`src/rtl/lcd_host.sv`:
```
// LCD host: walks a command ROM, issues each code to the display controller
// with busy/done handshaking, and captures the bytes the controller writes back.
module lcd_host (
  input  logic        clk,
  input  logic        reset,
  input  logic        start,
  output logic        CMD_rd,
  output logic [5:0]  CMD_A,
  input  logic [3:0]  CMD_Q,
  output logic [3:0]  cmd,
  output logic        cmd_valid,
  input  logic        busy,
  input  logic        done,
  input  logic        IRAM_valid,
  input  logic [7:0]  IRAM_D,
  input  logic [5:0]  IRAM_A,
  input  logic [5:0]  rd_addr,
  output logic [7:0]  rd_data,
  output logic [13:0] checksum,
  output logic [6:0]  wr_count,
  output logic        finished,
  output logic        err
);

  typedef enum logic [2:0] {
    S_IDLE, S_FETCH, S_LATCH, S_ISSUE, S_WAIT_HI, S_WAIT_LO, S_FIN
  } state_t;

  state_t      r_state;
  logic [5:0]  r_pc;
  logic [3:0]  r_cmdReg;
  logic [1:0]  r_timer;
  logic        r_doneSeen;
  logic        r_cmdRd;
  logic [5:0]  r_cmdA;
  logic [3:0]  r_cmd;
  logic        r_cmdValid;
  logic        r_finished;
  logic        r_err;
  logic [13:0] r_checksum;
  logic [6:0]  r_wrCount;
  logic [7:0]  r_mem [0:63];

  logic        w_clear;
  logic        w_doneAny;
  logic [5:0]  w_nextPc;

  assign w_clear   = (r_state == S_IDLE) && start;
  assign w_doneAny = done || r_doneSeen;
  assign w_nextPc  = r_pc + 6'd1;

  // Sequencer; codes above 11 are flagged and skipped, code 0 (image write) ends the run once done is seen.
  always_ff @(posedge clk or posedge reset) begin
    if (reset) begin
      r_state    <= S_IDLE;
      r_pc       <= '0;
      r_cmdReg   <= '0;
      r_timer    <= '0;
      r_doneSeen <= 1'b0;
      r_cmdRd    <= 1'b0;
      r_cmdA     <= '0;
      r_cmd      <= '0;
      r_cmdValid <= 1'b0;
      r_finished <= 1'b0;
      r_err      <= 1'b0;
    end else begin
      r_cmdRd    <= 1'b0;
      r_cmdValid <= 1'b0;
      case (r_state)
        S_IDLE: begin
          if (start) begin
            r_pc       <= '0;
            r_cmdA     <= '0;
            r_cmdRd    <= 1'b1;
            r_finished <= 1'b0;
            r_err      <= 1'b0;
            r_state    <= S_FETCH;
          end
        end
        S_FETCH: r_state <= S_LATCH;
        S_LATCH: begin
          r_cmdReg <= CMD_Q;
          if (CMD_Q > 4'd11) begin
            r_err <= 1'b1;
            if (r_pc == 6'd63) begin
              r_finished <= 1'b1;
              r_state    <= S_FIN;
            end else begin
              r_pc    <= w_nextPc;
              r_cmdA  <= w_nextPc;
              r_cmdRd <= 1'b1;
              r_state <= S_FETCH;
            end
          end else begin
            r_cmd   <= CMD_Q;
            r_state <= S_ISSUE;
          end
        end
        S_ISSUE: begin
          if (!busy) begin
            r_cmdValid <= 1'b1;
            r_timer    <= '0;
            r_doneSeen <= 1'b0;
            r_state    <= S_WAIT_HI;
          end
        end
        S_WAIT_HI: begin
          if (done) r_doneSeen <= 1'b1;
          if (busy) begin
            r_state <= S_WAIT_LO;
          end else if (r_timer == 2'd3) begin
            r_err   <= 1'b1;
            r_state <= S_WAIT_LO;
          end else begin
            r_timer <= r_timer + 2'd1;
          end
        end
        S_WAIT_LO: begin
          if (done) r_doneSeen <= 1'b1;
          if (!busy) begin
            if (r_cmdReg == 4'd0) begin
              if (w_doneAny) begin
                r_cmd      <= '0;
                r_finished <= 1'b1;
                r_state    <= S_FIN;
              end
            end else if (r_pc == 6'd63) begin
              r_err      <= 1'b1;
              r_cmd      <= '0;
              r_finished <= 1'b1;
              r_state    <= S_FIN;
            end else begin
              r_cmd   <= '0;
              r_pc    <= w_nextPc;
              r_cmdA  <= w_nextPc;
              r_cmdRd <= 1'b1;
              r_state <= S_FETCH;
            end
          end
        end
        S_FIN: r_state <= S_IDLE;
        default: r_state <= S_IDLE;
      endcase
    end
  end

  // Capture statistics; a start accepted in IDLE wins over a same-cycle write.
  always_ff @(posedge clk or posedge reset) begin
    if (reset) begin
      r_checksum <= '0;
      r_wrCount  <= '0;
    end else if (w_clear) begin
      r_checksum <= '0;
      r_wrCount  <= '0;
    end else if (IRAM_valid) begin
      r_checksum <= r_checksum + {6'd0, IRAM_D};
      if (r_wrCount != 7'd127) r_wrCount <= r_wrCount + 7'd1;
    end
  end

  // Capture memory is deliberately left unreset.
  always_ff @(posedge clk) begin
    if (IRAM_valid) r_mem[IRAM_A] <= IRAM_D;
  end

  assign rd_data   = r_mem[rd_addr];
  assign CMD_rd    = r_cmdRd;
  assign CMD_A     = r_cmdA;
  assign cmd       = r_cmd;
  assign cmd_valid = r_cmdValid;
  assign checksum  = r_checksum;
  assign wr_count  = r_wrCount;
  assign finished  = r_finished;
  assign err       = r_err;

endmodule

```
`config.mk`:
```
export PLATFORM = ihp-sg13g2
export DESIGN_NAME = lcd_host
export DESIGN_NICKNAME = d
export VERILOG_FILES = /design/src/rtl/lcd_host.sv
export SDC_FILE = /design/constraint.sdc
export NUM_CORES = 1
export LEC_CHECK = 0
export BUFFER_PORTS_ARGS = -buffer_cell sg13g2_buf_2
export CORE_MARGIN = 17
export CORE_UTILIZATION = 30
export DETAILED_ROUTE_END_ITERATION = 16
export GPL_ROUTABILITY_DRIVEN = 0
export SYNTH_ARGS = -nofsm -noshare
export SYNTH_HDL_FRONTEND = slang
export SYNTH_SLANG_ARGS = --single-unit
```
`constraint.sdc`:
```
create_clock -name clk -period 3.12 [get_ports clk]
set_input_delay 0.936 -clock clk [delete_from_list [all_inputs] [get_ports clk]]
set_output_delay 0.936 -clock clk [all_outputs]
set_load 0.1 [all_outputs]
```
-- Word-level counts from Yosys, hierarchy flattened
Memory sizes are Yosys's and may differ from the RTL's.
Index checks and enable logic that the tools add are counted.
- bits in registers: 51
- bits in writable memories: 512
- bits of input ports: 30
- output and inout bits: 43
- word-level logic and storage cells: 122
- memories: 1
- add/subtract/negate cells: 4
- $lt $le $gt $ge: 1
- equality and inequality tests: 21
- multiplexer cells: 62
- reduce and logical (&&, ||, !) cells: 20
- memories (memory ; depth ; bits a word ; read ports ; clocked after memory_dff ; wr ports ; RTL line ; RTL):
    r_mem ; 64 ; 8 ; 1 ; 0 ; 1 ; 42 ; logic [7:0] r_mem [0:63];
- operators with widths (kind ; number):
    6-bit two-way mux ; 9
    6-bit one-hot mux with 3 select lines ; 2
    14-bit two-way mux ; 2
    3-bit two-way mux ; 9
    1-bit two-way mux ; 23
    7-bit two-way mux ; 3
    2-bit inequality test, second input constant ; 10
    3-bit one-hot mux with 6 select lines ; 1
    4-bit two-way mux ; 4
    5-bit AND reduction ; 3
    14-bit by 8-bit adder with 14-bit output ; 1
    2-bit nonzero test ; 5
    4-bit one-hot mux with 2 select lines ; 1
    4-bit AND reduction ; 2
    8-bit AND reduction ; 1
    7-bit by 1-bit adder with 7-bit output, second input constant ; 1
    7-bit inequality test, second input constant ; 1
    6-bit by 1-bit adder with 6-bit output, second input constant ; 1
    3-bit by 2-bit equality test with 1-bit output, second input constant ; 2
    3-bit equality test, second input constant ; 2
    6-bit equality test, second input constant ; 1
    2-bit two-way mux ; 3
    3-bit inequality test, second input constant ; 2
    1-bit one-hot mux with 3 select lines ; 2
    17 further kinds ; 17

-- Depth between registers and ports, before layout
Gate-level depths: netlist of the first run.
- depth in word-level cells: 5
- mapped depth: 10
- depth with buffers taken out: 7

-- Worst setup path before layout of the first run
OpenSTA, ideal clock, no wires.
- path type: input to output
- from: in rd_addr[3]
- to: out rd_data[6]
- arrival: 2.566 ns
- data required time: 2.184 ns
- slack: -0.382 ns
- cell stages on the path: 6
- path through: buf_2 > buf_2 > buf_2 > mux4_1 > a21oi_1 > o21ai_1
- word-level cells in the longest chain between the ends: 1
- ends and longest elaborated chain (element ; RTL line ; RTL):
    start: declaration ; 17 ; input logic [5:0] rd_addr,
    memory read 64 x 8 bit ; -- ;
    end: declaration ; 18 ; output logic [7:0] rd_data,
No other way between the ends.

-- Worst setup path in the final report of the first run
- from: in rd_addr[2]
- to: out rd_data[0]
The elaborated chain is that of the path after synthesis.

==> reports/metrics.yaml, run 1 <==
status: "finished with violations"
failed_checks: "fanout limit, setup timing"
regToRegEndpoint: "checksum[10]"
criticalPathCategory: "input port to primary output"
clockBufferDepth: 3
fin_nets: 2572
rrSetupSlack_ns: 1.41
switchingPower_mw: 4.15
floorplan.die_area_sq_um: 189000
worstHoldStart: "r_mem[2][6]"
numCtsBuffers: 87
final_cell_mix: "dfrbpq_1, mux2_1, tiehi, buf_1, mux4_1"
worstPathRequired_ns: 2.18
grt_use_total_pct: 6.20
drt-initial-drc-count: 643
r2r_start: "checksum[0]"
hold_class: "register to register"
grt_pass1_vias: 17600
internal_power_mw: 17.0
vias: 15500
comb_power_share_pct: 13.2
final_cells: 2551
cp-end-kind: "primary output"
clock_skew_ns: 0.00325
grt_max_degree: 17
drive_gt1_share_pct: 10.5
yosys_warnings: 1
placementRows: 105
slew_viol_final: 0
drc: 0
power.share.switching_pct: 19.7
routed-wl-metal3_mm: 42.8
tapcell.inserted: 0
antenna_left: 0
min_path_cells: 2
highest_layer: "Metal4"
antenna_found_initial: 0
syn_avg_cell_area_sq_um: 26.4
p_clk_share_pct: 32.0
seqPwrFrac_pct: 54.8
synthToLayoutAreaGrowth_pct: 21.5
h-tree-depth: 4
whs_endpoint: "r_mem[2][6]"
path_clk_slew_ns: 0.02
die_h_um: 434
drt-total-wl_mm: 90.3
layout_setup_ws_ns: -0.0754
tns_ns: -0.399
placed_cells: 2448
drv_fanout: 1
max_freq_mhz: 313
firstDrtPassIters: 5
syn_area_sq_um: 48100
grt_pass1_wl_mm: 136
cts-root-buf: "buf_16"
nFillCells: 9346
die_w_um: 434
timing.final.hold_violations: 0
cts_tree: "done"
fin_hold_ws_ns: 0.291
total_leakage_power_nw: 6710
relSlewSlack_pct: 76.4
arrival_ns: 2.26
initial_core_util_pct: 30.3
syn_inst: 1825
path_max_fanout: 5
rsz0062_at_grt: "yes"
viasPerCell: 6.08
ys_seq_area_share_pct: 56.7
peakVddDrop_mv: 9.72
yosysUniqueCellTypes: 36
layout_commonest_cell: "dfrbpq_1"
avgRoutedWirePerCell_um: 35.4
power_density_nw_per_um2: 361
place_hpwl_mm: 68.5
timing.max_cap.violations: 0
ys_seq_elements: 557
io_buffers: 72
dr_wl_metal4_um: 637
clock_sinks: 557
place_area_sq_um: 53800
pin_count: 73
clk_latency_ns: 0.34
crit_path_start_kind: "input port"
core_sq_um: 159000
diodes: 0
rr_worst_depth: 7
final_area_sq_um: 58500
worst_slew_pin_slew_ns: 0.592
cts-hold-fix-buffers: 0
setup_viol: 8
grt-ovfl-total: 0
period_minus_slack_ns: 3.20
fin_crit_sh_pct: 102
metal2_length_mm: 46.8
-- power groups by stage --
stage                     combinational (mW)  sequential [mW]  clock [mW]
after floorplan                         1.79             11.9           0
after global placement                  2.70             11.6           0
after detailed placement                2.76             11.6           0
after CTS                               2.79             11.6        6.83
after global routing                    2.99             11.7        7.08
final                                   2.80             11.6        6.76
-- layer usage --
metal	vias to the layer above	GRT usage (%)
Metal5	-	0
Metal4	0	0.00441
Metal3	133	10.8
Metal2	7238	14.3
Metal1	8148	-
-- critical path, cell delays in order --
cell	delay, ns
buf_16	0.06
buf_16	0.07
buf_16	0.07
buf_1	0.08
buf_2	0.09
buf_8	0.08
mux4_1	0.22
mux4_1	0.26
mux4_1	0.21
buf_4	0.10
buf_16	0.09
-- logic make-up (layout without fill, tap and decap cells) --
logic type / Yosys count / in the layout / synth area share [%]
other: 1 / 512 / 0.0151
xor gates and xnor gates: 19 / 19 / 0.573
buffers and inverters: 244 / 459 / 4.20
AOI/OAI and AO/OA: 71 / 71 / 1.43
DFF: 557 / 557 / 56.7
and+or+nand+nor: 253 / 253 / 4.54
muxes: 680 / 680 / 32.5
-- area by class of cell --
| type | instances | area [sq um] | area share (%) |
|---|---|---|---|
| multi-input cells | 1023 | 18800 | 32.2 |
| flip-flops and latches | 557 | 27300 | 46.7 |
| repair buffers | 343 | 4140 | 7.07 |
| clock buffers | 98 | 4420 | 7.56 |
| tie cells | 512 | 3720 | 6.35 |
| inverters | 18 | 98.0 | 0.168 |
-- how the worst max path moves through the flow --
stage	startpoint	end	slack [ns]
6_report	rd_addr[2]	rd_data[0]	-0.08
5_1_grt	rd_addr[2]	rd_data[6]	-0.18
4_1_cts	rd_addr[2]	rd_data[6]	-0.11
3_5_place_dp	rd_addr[2]	rd_data[6]	-0.18
3_3_place_gp	rd_addr[2]	rd_data[6]	-0.21
2_1_floorplan	rd_addr[2]	rd_data[6]	-0.15
-- synthesized netlist by cell type, drive strengths merged --
cell	instances	area share (%)
nand3	24	0.45
nor2	104	1.6
and2	13	0.25
or4	1	0.030
nand2b	12	0.23
nand4	9	0.20
dfrbpq	557	57
mux4	166	13
nor4	8	0.29
or3	2	0.053
nor3	9	0.18
and3	1	0.026
or2	4	0.075
and4	4	0.12
a221oi	3	0.091
a21oi	21	0.40
nor2b	15	0.28
mux2	514	19
nand3b	4	0.11
a22oi	6	0.14
xor2	11	0.33
inv	18	0.20
o21ai	37	0.70
buf	226	4.0
tiehi	1	0.015
a21o	4	0.11
nand2	43	0.65
xnor2	8	0.24
-- state kept, by name, indices dropped and copies added (netlist names), 2 cells and up --
| signal | cells |
|---|---|
| r_pc | 6 |
| wr_count | 7 |
| r_mem | 512 |
| r_state | 3 |
| r_cmdReg | 4 |
| r_timer | 2 |
| cmd | 4 |
| checksum | 14 |
-- repair_timing --
item                       in CTS  in global routing
gates resized for setup        13                  9
gates cloned                    0                  0
pin swaps                       2                  2
setup endpoints to repair       8                  8
setup buffers                   3                  3
-- through the flow --
step / setup WS (ns) / total power, mW / util, %
after CTS: -0.111 / 21.2 / 36.8
after global routing: -0.177 / 21.7 / 36.8
final: -0.0754 / 21.1 / 36.8
after global placement: -0.210 / 14.3 / 33.9
after floorplan: -0.149 / 13.7 / -
after detailed placement: -0.180 / 14.4 / 33.9
(Power assumes the default switching activity.)
==> run 2, diff against run 1 <==
clock period = 3.9 ns   (was 3.12 ns; I/O delays follow)
==> run 2 against run 1 <==
The run ends with fanout limit unresolved. Largest power group unchanged. Critical path type unchanged. Total power down 20%. Core utilization shrank 0.61 points. Non-clock buffer count down 32. Sequential cell count unchanged. Critical path depth unchanged.
==> reports/metrics.yaml, run 2 (same netlist as run 1, synthesis figures left out) <==
cp-end-kind: "primary output"
pin_count: 73  # unchanged
place_hpwl_mm: 70.0  # +2.2%
drc: 0  # unchanged
cts_tree: "done"
metal2_length_mm: 47.0  # +0.44%
worst_path_largest_cell_delay_ns: 0.28  # +0.02 ns
max_freq_mhz: 264
placementRows: 105  # unchanged
core_sq_um: 159000  # unchanged
slew_viol_final: 0  # unchanged
fin_crit_sh_pct: 97.0
seqPwrFrac_pct: 55.0  # +0.2 points
layout_commonest_cell: "dfrbpq_1"
vias: 15600  # +0.41%
grt_pass1_wl_mm: 138  # +1.7%
max_flop_register: "r_mem"
grt-ovfl-total: 0  # unchanged
power_density_nw_per_um2: 293  # -19%
avgRoutedWirePerCell_um: 36.8  # +4.0%
p_clk_share_pct: 32.0  # about the same
grt_pass1_vias: 17300  # -2.0%
criticalPathCategory: "input port to primary output"
timing.max_cap.violations: 0  # unchanged
cts-root-buf: "buf_16"
crit_chain: "buf_4 -> buf_16 -> buf_16 -> buf_8 -> mux4_1 -> mux4_1 -> mux2_1 -> nand2_1 -> o21ai_1 -> buf_4 -> buf_16"
clockBufferDepth: 3  # unchanged
drive_gt1_share_pct: 9.13  # -1.3 points
worstPathRequired_ns: 2.73  # +0.55 ns
initial_core_util_pct: 30.3  # unchanged
grt_max_degree: 17  # unchanged
antenna_left: 0  # unchanged
timing.final.hold_violations: 0  # unchanged
clock_sinks: 557  # unchanged
clk_latency_ns: 0.33  # about the same
internal_power_mw: 13.5  # -20%
firstDrtPassIters: 5  # unchanged
tapcell.inserted: 0  # unchanged
peakVddDrop_mv: 4.88  # -50%
switchingPower_mw: 3.32  # -20%
path_max_fanout: 8  # +3
drv_fanout: 1  # unchanged
failed_checks: "fanout limit"
grt_use_total_pct: 6.35  # +0.15 points
arrival_ns: 2.61  # +0.35 ns
floorplan.die_area_sq_um: 189000  # unchanged
worst_slew_pin_slew_ns: 0.697  # +0.106 ns
drt-total-wl_mm: 92.7  # +2.7%
status: "finished with violations"
diodes: 0  # unchanged
crit_slowest_cell: "mux4_1"
drt-initial-drc-count: 716  # +11%
rsz0062_at_grt: "no"
clock_skew_ns: 0.00712  # +0.00387 ns
fin_nets: 2540  # -1.2%
numCtsBuffers: 87  # unchanged
power.share.switching_pct: 19.7  # +0.069 points
path_clk_slew_ns: 0.03  # about the same
die_w_um: 434  # unchanged
place_ws_ns: -0.0144  # +0.165 ns
antenna_found_initial: 0  # unchanged
routed-wl-metal3_mm: 44.8  # +4.5%
dr_wl_metal4_um: 934  # +47%
largest_reg_flops: 512  # unchanged
finalPower_mw: 16.8  # -20%
total_leakage_power_nw: 6750  # +0.65%
io_buffers: 72  # unchanged
tns_ns: 0  # +0.399 ns
final_cell_mix: "dfrbpq_1, mux2_1, tiehi, buf_1, mux4_1"
viasPerCell: 6.18  # +1.6%
hold_class: "register to register"
nFillCells: 9408  # +0.66%
period_minus_slack_ns: 3.78
relSlewSlack_pct: 72.2  # -4.2 points
layout_setup_ws_ns: 0.116  # +0.191 ns
setup_viol: 0  # -8
die_h_um: 434  # unchanged
synthToLayoutAreaGrowth_pct: 19.5
crit_path_start_kind: "input port"
place_area_sq_um: 53000  # -1.4%
crit_path_frequent_cell: "buf_16"
comb_power_share_pct: 12.9  # -0.3 points
cts_setup_buffers: 0  # -3
h-tree-depth: 4  # unchanged
final_area_sq_um: 57500  # -1.7%
[run 2: cell count changes in the layout (fill, tap and decap cells not counted), sizes merged]
cell	change
inv	+2
buf	-33
[run 2: power by group through the flow]
stage                     logic, mW  clock network (mW)  registers [mW]
after floorplan                1.42                   0            9.50
after global placement         2.12                   0            9.29
after CTS                      2.18                5.43            9.26
after detailed placement       2.16                   0            9.32
after global routing           2.34                5.65            9.33
final                          2.18                5.40            9.26
[run 2: worst max-delay path: cells and delay by family]
| family | cells | cell delay [ns] |
|---|---|---|
| AO/OA/AOI/OAI | 1 | 0.11 |
| buffers and inverters | 6 | 0.56 |
| multiplexers | 3 | 0.69 |
| AND/OR/NAND/NOR | 1 | 0.06 |
[run 2: cell type report]
class / instances / area [sq um] / area share, %
multi-input combinational: 1023 / 18800 / 32.7
clock inverter: 2 / 12.7 / 0.0221
sequential: 557 / 27300 / 47.5
inverter: 18 / 98.0 / 0.170
tie: 512 / 3720 / 6.46
clock buffer: 97 / 4400 / 7.65
timing repair buffer: 311 / 3190 / 5.55
[run 2: metrics by stage]
stage | util [%] | instances | hold WS (ns)
3_3_place_gp | 33.4 | 2421 | 0.273
2_1_floorplan | - | 2336 | 0.262
3_5_place_dp | 33.4 | 2421 | 0.280
5_1_grt | 36.2 | 2520 | 0.301
4_1_cts | 36.2 | 2520 | 0.287
6_report | 36.2 | 2520 | 0.290
[run 2: routing by layer]
layer   track usage, %  vias up  part of all wire (%)
Metal4               0        4                   1.0
Metal5               0        -                 0.026
Metal1               -     8076                     -
Metal3            11.2      162                    48
Metal2            14.5     7341                    51
[run 2: path summary, 6_finish.rpt]
check | startpoint | endpoint | slack [ns] | cells after the start
max | rd_addr[2] | rd_data[5] | 0.12 | 11
min | r_mem[0][6] | r_mem[0][6] | 0.29 | 2
max reg2reg | checksum[0] | checksum[10] | 2.26 | 7
min reg2reg | r_mem[0][6] | r_mem[0][6] | 0.29 | 2
max in group asynchronous | reset | r_cmdReg[3] | 1.93 | 5
min in group asynchronous | reset | checksum[9] | 1.15 | 2
[run 2: what timing repair did]
action | in CTS | in global routing
resized for setup | 4 | 5
hold buffers | 0 | 0
setup endpoints to repair | 1 | 3
==> run 3, diff against run 2 <==
ABC_AREA = 1   (was unset)
==> run 3 against run 2 <==
The flow still finishes with violations (fanout limit). First-iteration DRC count rose by 75%. Sequential share of layout area decreased by 2.6 points. Final area is 5.7% higher. Total power up 0.39%. Non-clock buffer count rose by 232. Global-route usage rose by 0.97 points. Via count rose by 52%. Sequential cell count unchanged. Cell count is 59% higher. Sequential power shrank 0.4%. Synthesized cell count is 74% higher.
==> reports/metrics.yaml, run 3 <==
grt_use_total_pct: 7.32  # +0.97 points
drive_gt1_share_pct: 8.83  # -0.30 points
criticalPathCategory: "input port to primary output"
core_sq_um: 162000  # +2.3%
rr_worst_depth: 13  # +6
h-tree-depth: 4  # unchanged
initial_core_util_pct: 30.4  # +0.11 points
rsz0062_at_grt: "yes"
syn_area_sq_um: 49400  # +2.7%
clock_skew_ns: 0.00459  # -0.00253 ns
final_area_sq_um: 60800  # +5.7%
period_minus_slack_ns: 3.83  # +0.0476 ns
avgRoutedWirePerCell_um: 27.9  # -24%
fin_nets: 4030  # +59%
layout_commonest_cell: "nand2_1"
place_ws_ns: -0.162  # -0.147 ns
placementRows: 106  # +0.95%
setup_viol: 0  # unchanged
drt-initial-drc-count: 1253  # +75%
tns_ns: 0  # unchanged
worst_slew_pin_slew_ns: 0.793  # +0.0955 ns
total_leakage_power_nw: 6690  # -0.94%
drt-total-wl_mm: 112  # +21%
grt_max_degree: 17  # unchanged
metal2_length_mm: 56.8  # +21%
largest_reg_flops: 512  # unchanged
synth_top_area_share_pct: 55.2  # -1.5 points
failed_checks: "fanout limit"
regToRegEndpoint: "checksum[13]"
firstDrtPassIters: 5  # unchanged
yosys_warnings: 1  # unchanged
ys_seq_elements: 557  # unchanged
yosysTopAreaCell: "dfrbpq_1"
antenna_found_initial: 0  # unchanged
path_max_fanout: 8  # unchanged
crit_path_start_kind: "input port"
drv_fanout: 1  # unchanged
clockBufferDepth: 3  # unchanged
syn_inst: 3179  # +74%
floorplan.die_area_sq_um: 193000  # +2.5%
viasPerCell: 5.89  # -4.7%
place_area_sq_um: 55800  # +5.2%
whs_endpoint: "r_mem[29][4]"
clk_latency_ns: 0.34  # about the same
place_hpwl_mm: 85.7  # +22%
syn_avg_cell_area_sq_um: 15.5  # -41%
max_freq_mhz: 261  # -1.2%
fin_crit_sh_pct: 98.3  # +1.2 points
drc: 0  # unchanged
worstHoldStart: "r_mem[29][4]"
relSlewSlack_pct: 68.4  # -3.8 points
grt_pass1_wl_mm: 167  # +21%
diodes: 0  # unchanged
clock_sinks: 557  # unchanged
max_flop_register: "r_mem"
cts-hold-fix-buffers: 0  # unchanged
die_w_um: 440  # +1.2%
ys.flop_type: "dfrbpq_1"
antenna_left: 0  # unchanged
r2r_start: "checksum[0]"
slew_viol_final: 0  # unchanged
cts-root-buf: "buf_16"
io_buffers: 72  # unchanged
rrSetupSlack_ns: 2.38  # +0.12 ns
pin_count: 73  # unchanged
routed-wl-metal3_mm: 51.0  # +14%
path_clk_slew_ns: 0.02  # about the same
ys_seq_area_share_pct: 55.2  # -1.5 points
synthToLayoutAreaGrowth_pct: 23.0
fin_hold_ws_ns: 0.285  # -0.00542 ns
cp-end-kind: "primary output"
timing.max_cap.violations: 0  # unchanged
peakVddDrop_mv: 13.8  # +180%
cts_tree: "done"
synth_area_leaders: "dfrbpq_1, o21ai_1, nand2_1"
layout_setup_ws_ns: 0.0681  # -0.0476 ns
seqCellArea_sq_um: 27300  # unchanged
status: "finished with violations"
power_density_nw_per_um2: 278  # -5.0%
grt_pass1_vias: 23500  # +36%
vias: 23600  # +52%
numCtsBuffers: 87  # unchanged
timing.final.hold_violations: 0  # unchanged
min_path_cells: 2  # unchanged
nFillCells: 10200  # +8.7%
dr_wl_metal4_mm: 4.04  # +330%
multi_input_area_sq_um: 18600  # -0.95%
tapcell.inserted: 0  # unchanged
final_util_pct: 37.4  # +1.2 points
yosysUniqueCellTypes: 33  # -8.3%
synth_common_cells: "nand2_1, o21ai_1, dfrbpq_1"
die_h_um: 440  # +1.2%
hold_class: "register to register"
arrival_ns: 2.66  # +0.05 ns
grt-ovfl-total: 0  # unchanged
worstPathRequired_ns: 2.73  # about the same
synth.most_common_cell: "nand2_1"
final_cell_mix: "nand2_1, o21ai_1, dfrbpq_1, tiehi, buf_1"
-- run 3: cell types whose count changed in the layout (fill, tap and decap cells not counted), sizes merged, moves of 166 or more --
cell,before,now
nand2,43,734
o21ai,37,653
mux2,514,41
buf,408,641
a21oi,21,225
mux4,166,0
-- run 3: worst max-delay path: stages --
cell	delay (ns)
buf_2	0.06
buf_4	0.14
buf_2	0.13
buf_4	0.13
nand3_1	0.09
nand3_1	0.12
o21ai_1	0.08
nand2_1	0.04
nand3_1	0.14
a22oi_1	0.27
buf_4	0.18
buf_16	0.09
-- run 3: per-stage QoR --
step	power [mW]	cells
final	16.9	4009
after global routing	17.4	4009
after CTS	16.9	4005
after detailed placement	11.5	3902
after global placement	11.4	3902
after floorplan	10.8	3690
-- run 3: worst max path at each step --
| stage | startpoint | endpoint | slack (ns) | depth (start not counted) |
|---|---|---|---|---|
| after floorplan | rd_addr[2] | rd_data[3] | 0.002 | 8 |
| after global placement | rd_addr[2] | rd_data[5] | -0.16 | 14 |
| after detailed placement | rd_addr[2] | rd_data[4] | -0.16 | 13 |
| after CTS | rd_addr[0] | rd_data[4] | -0.02 | 14 |
| after global routing | rd_addr[2] | rd_data[4] | -0.04 | 12 |
| final | rd_addr[0] | rd_data[5] | 0.07 | 12 |
-- run 3: metal layers --
layer / vias up / part of all wire (%) / GRT usage, %
Metal1: 12100 / - / -
Metal2: 10900 / 51 / 17.4
Metal3: 552 / 46 / 12.2
Metal4: 18 / 3.6 / 0.187
Metal5: - / 0.12 / 0.0191
-- run 3: layout make-up --
class | count | share of cell area (%)
multi-input cells | 2115 | 30.6
clock buffers | 98 | 7.28
inverters | 184 | 1.69
repair buffers | 543 | 9.38
flip-flops and latches | 557 | 44.9
tie cells | 512 | 6.11
-- run 3: cells by family (layout without fill, tap and decap cells) --
group | Yosys count | count (layout) | share of synthesized area [%]
AO/OA/AOI/OAI | 962 | 962 | 18.2
XOR/XNOR | 7 | 7 | 0.206
buffers and inverters | 506 | 825 | 7.21
flip-flops | 557 | 557 | 55.2
multiplexers | 41 | 41 | 1.51
other | 1 | 512 | 0.0147
AND/OR/NAND/NOR | 1105 | 1105 | 17.6
-- run 3: what timing repair did --
item | 4_1_cts | 5_1_grt
setup endpoints to repair | 8 | 8
setup buffers | 5 | 6
pin swaps | 8 | 28
gates resized for setup | 20 | 54
gates cloned | 0 | 0
-- run 3: power breakdown --
group,internal (mW),switching (mW)
logic,0.766,1.47
clock network,3.63,1.82
registers,8.90,0.318
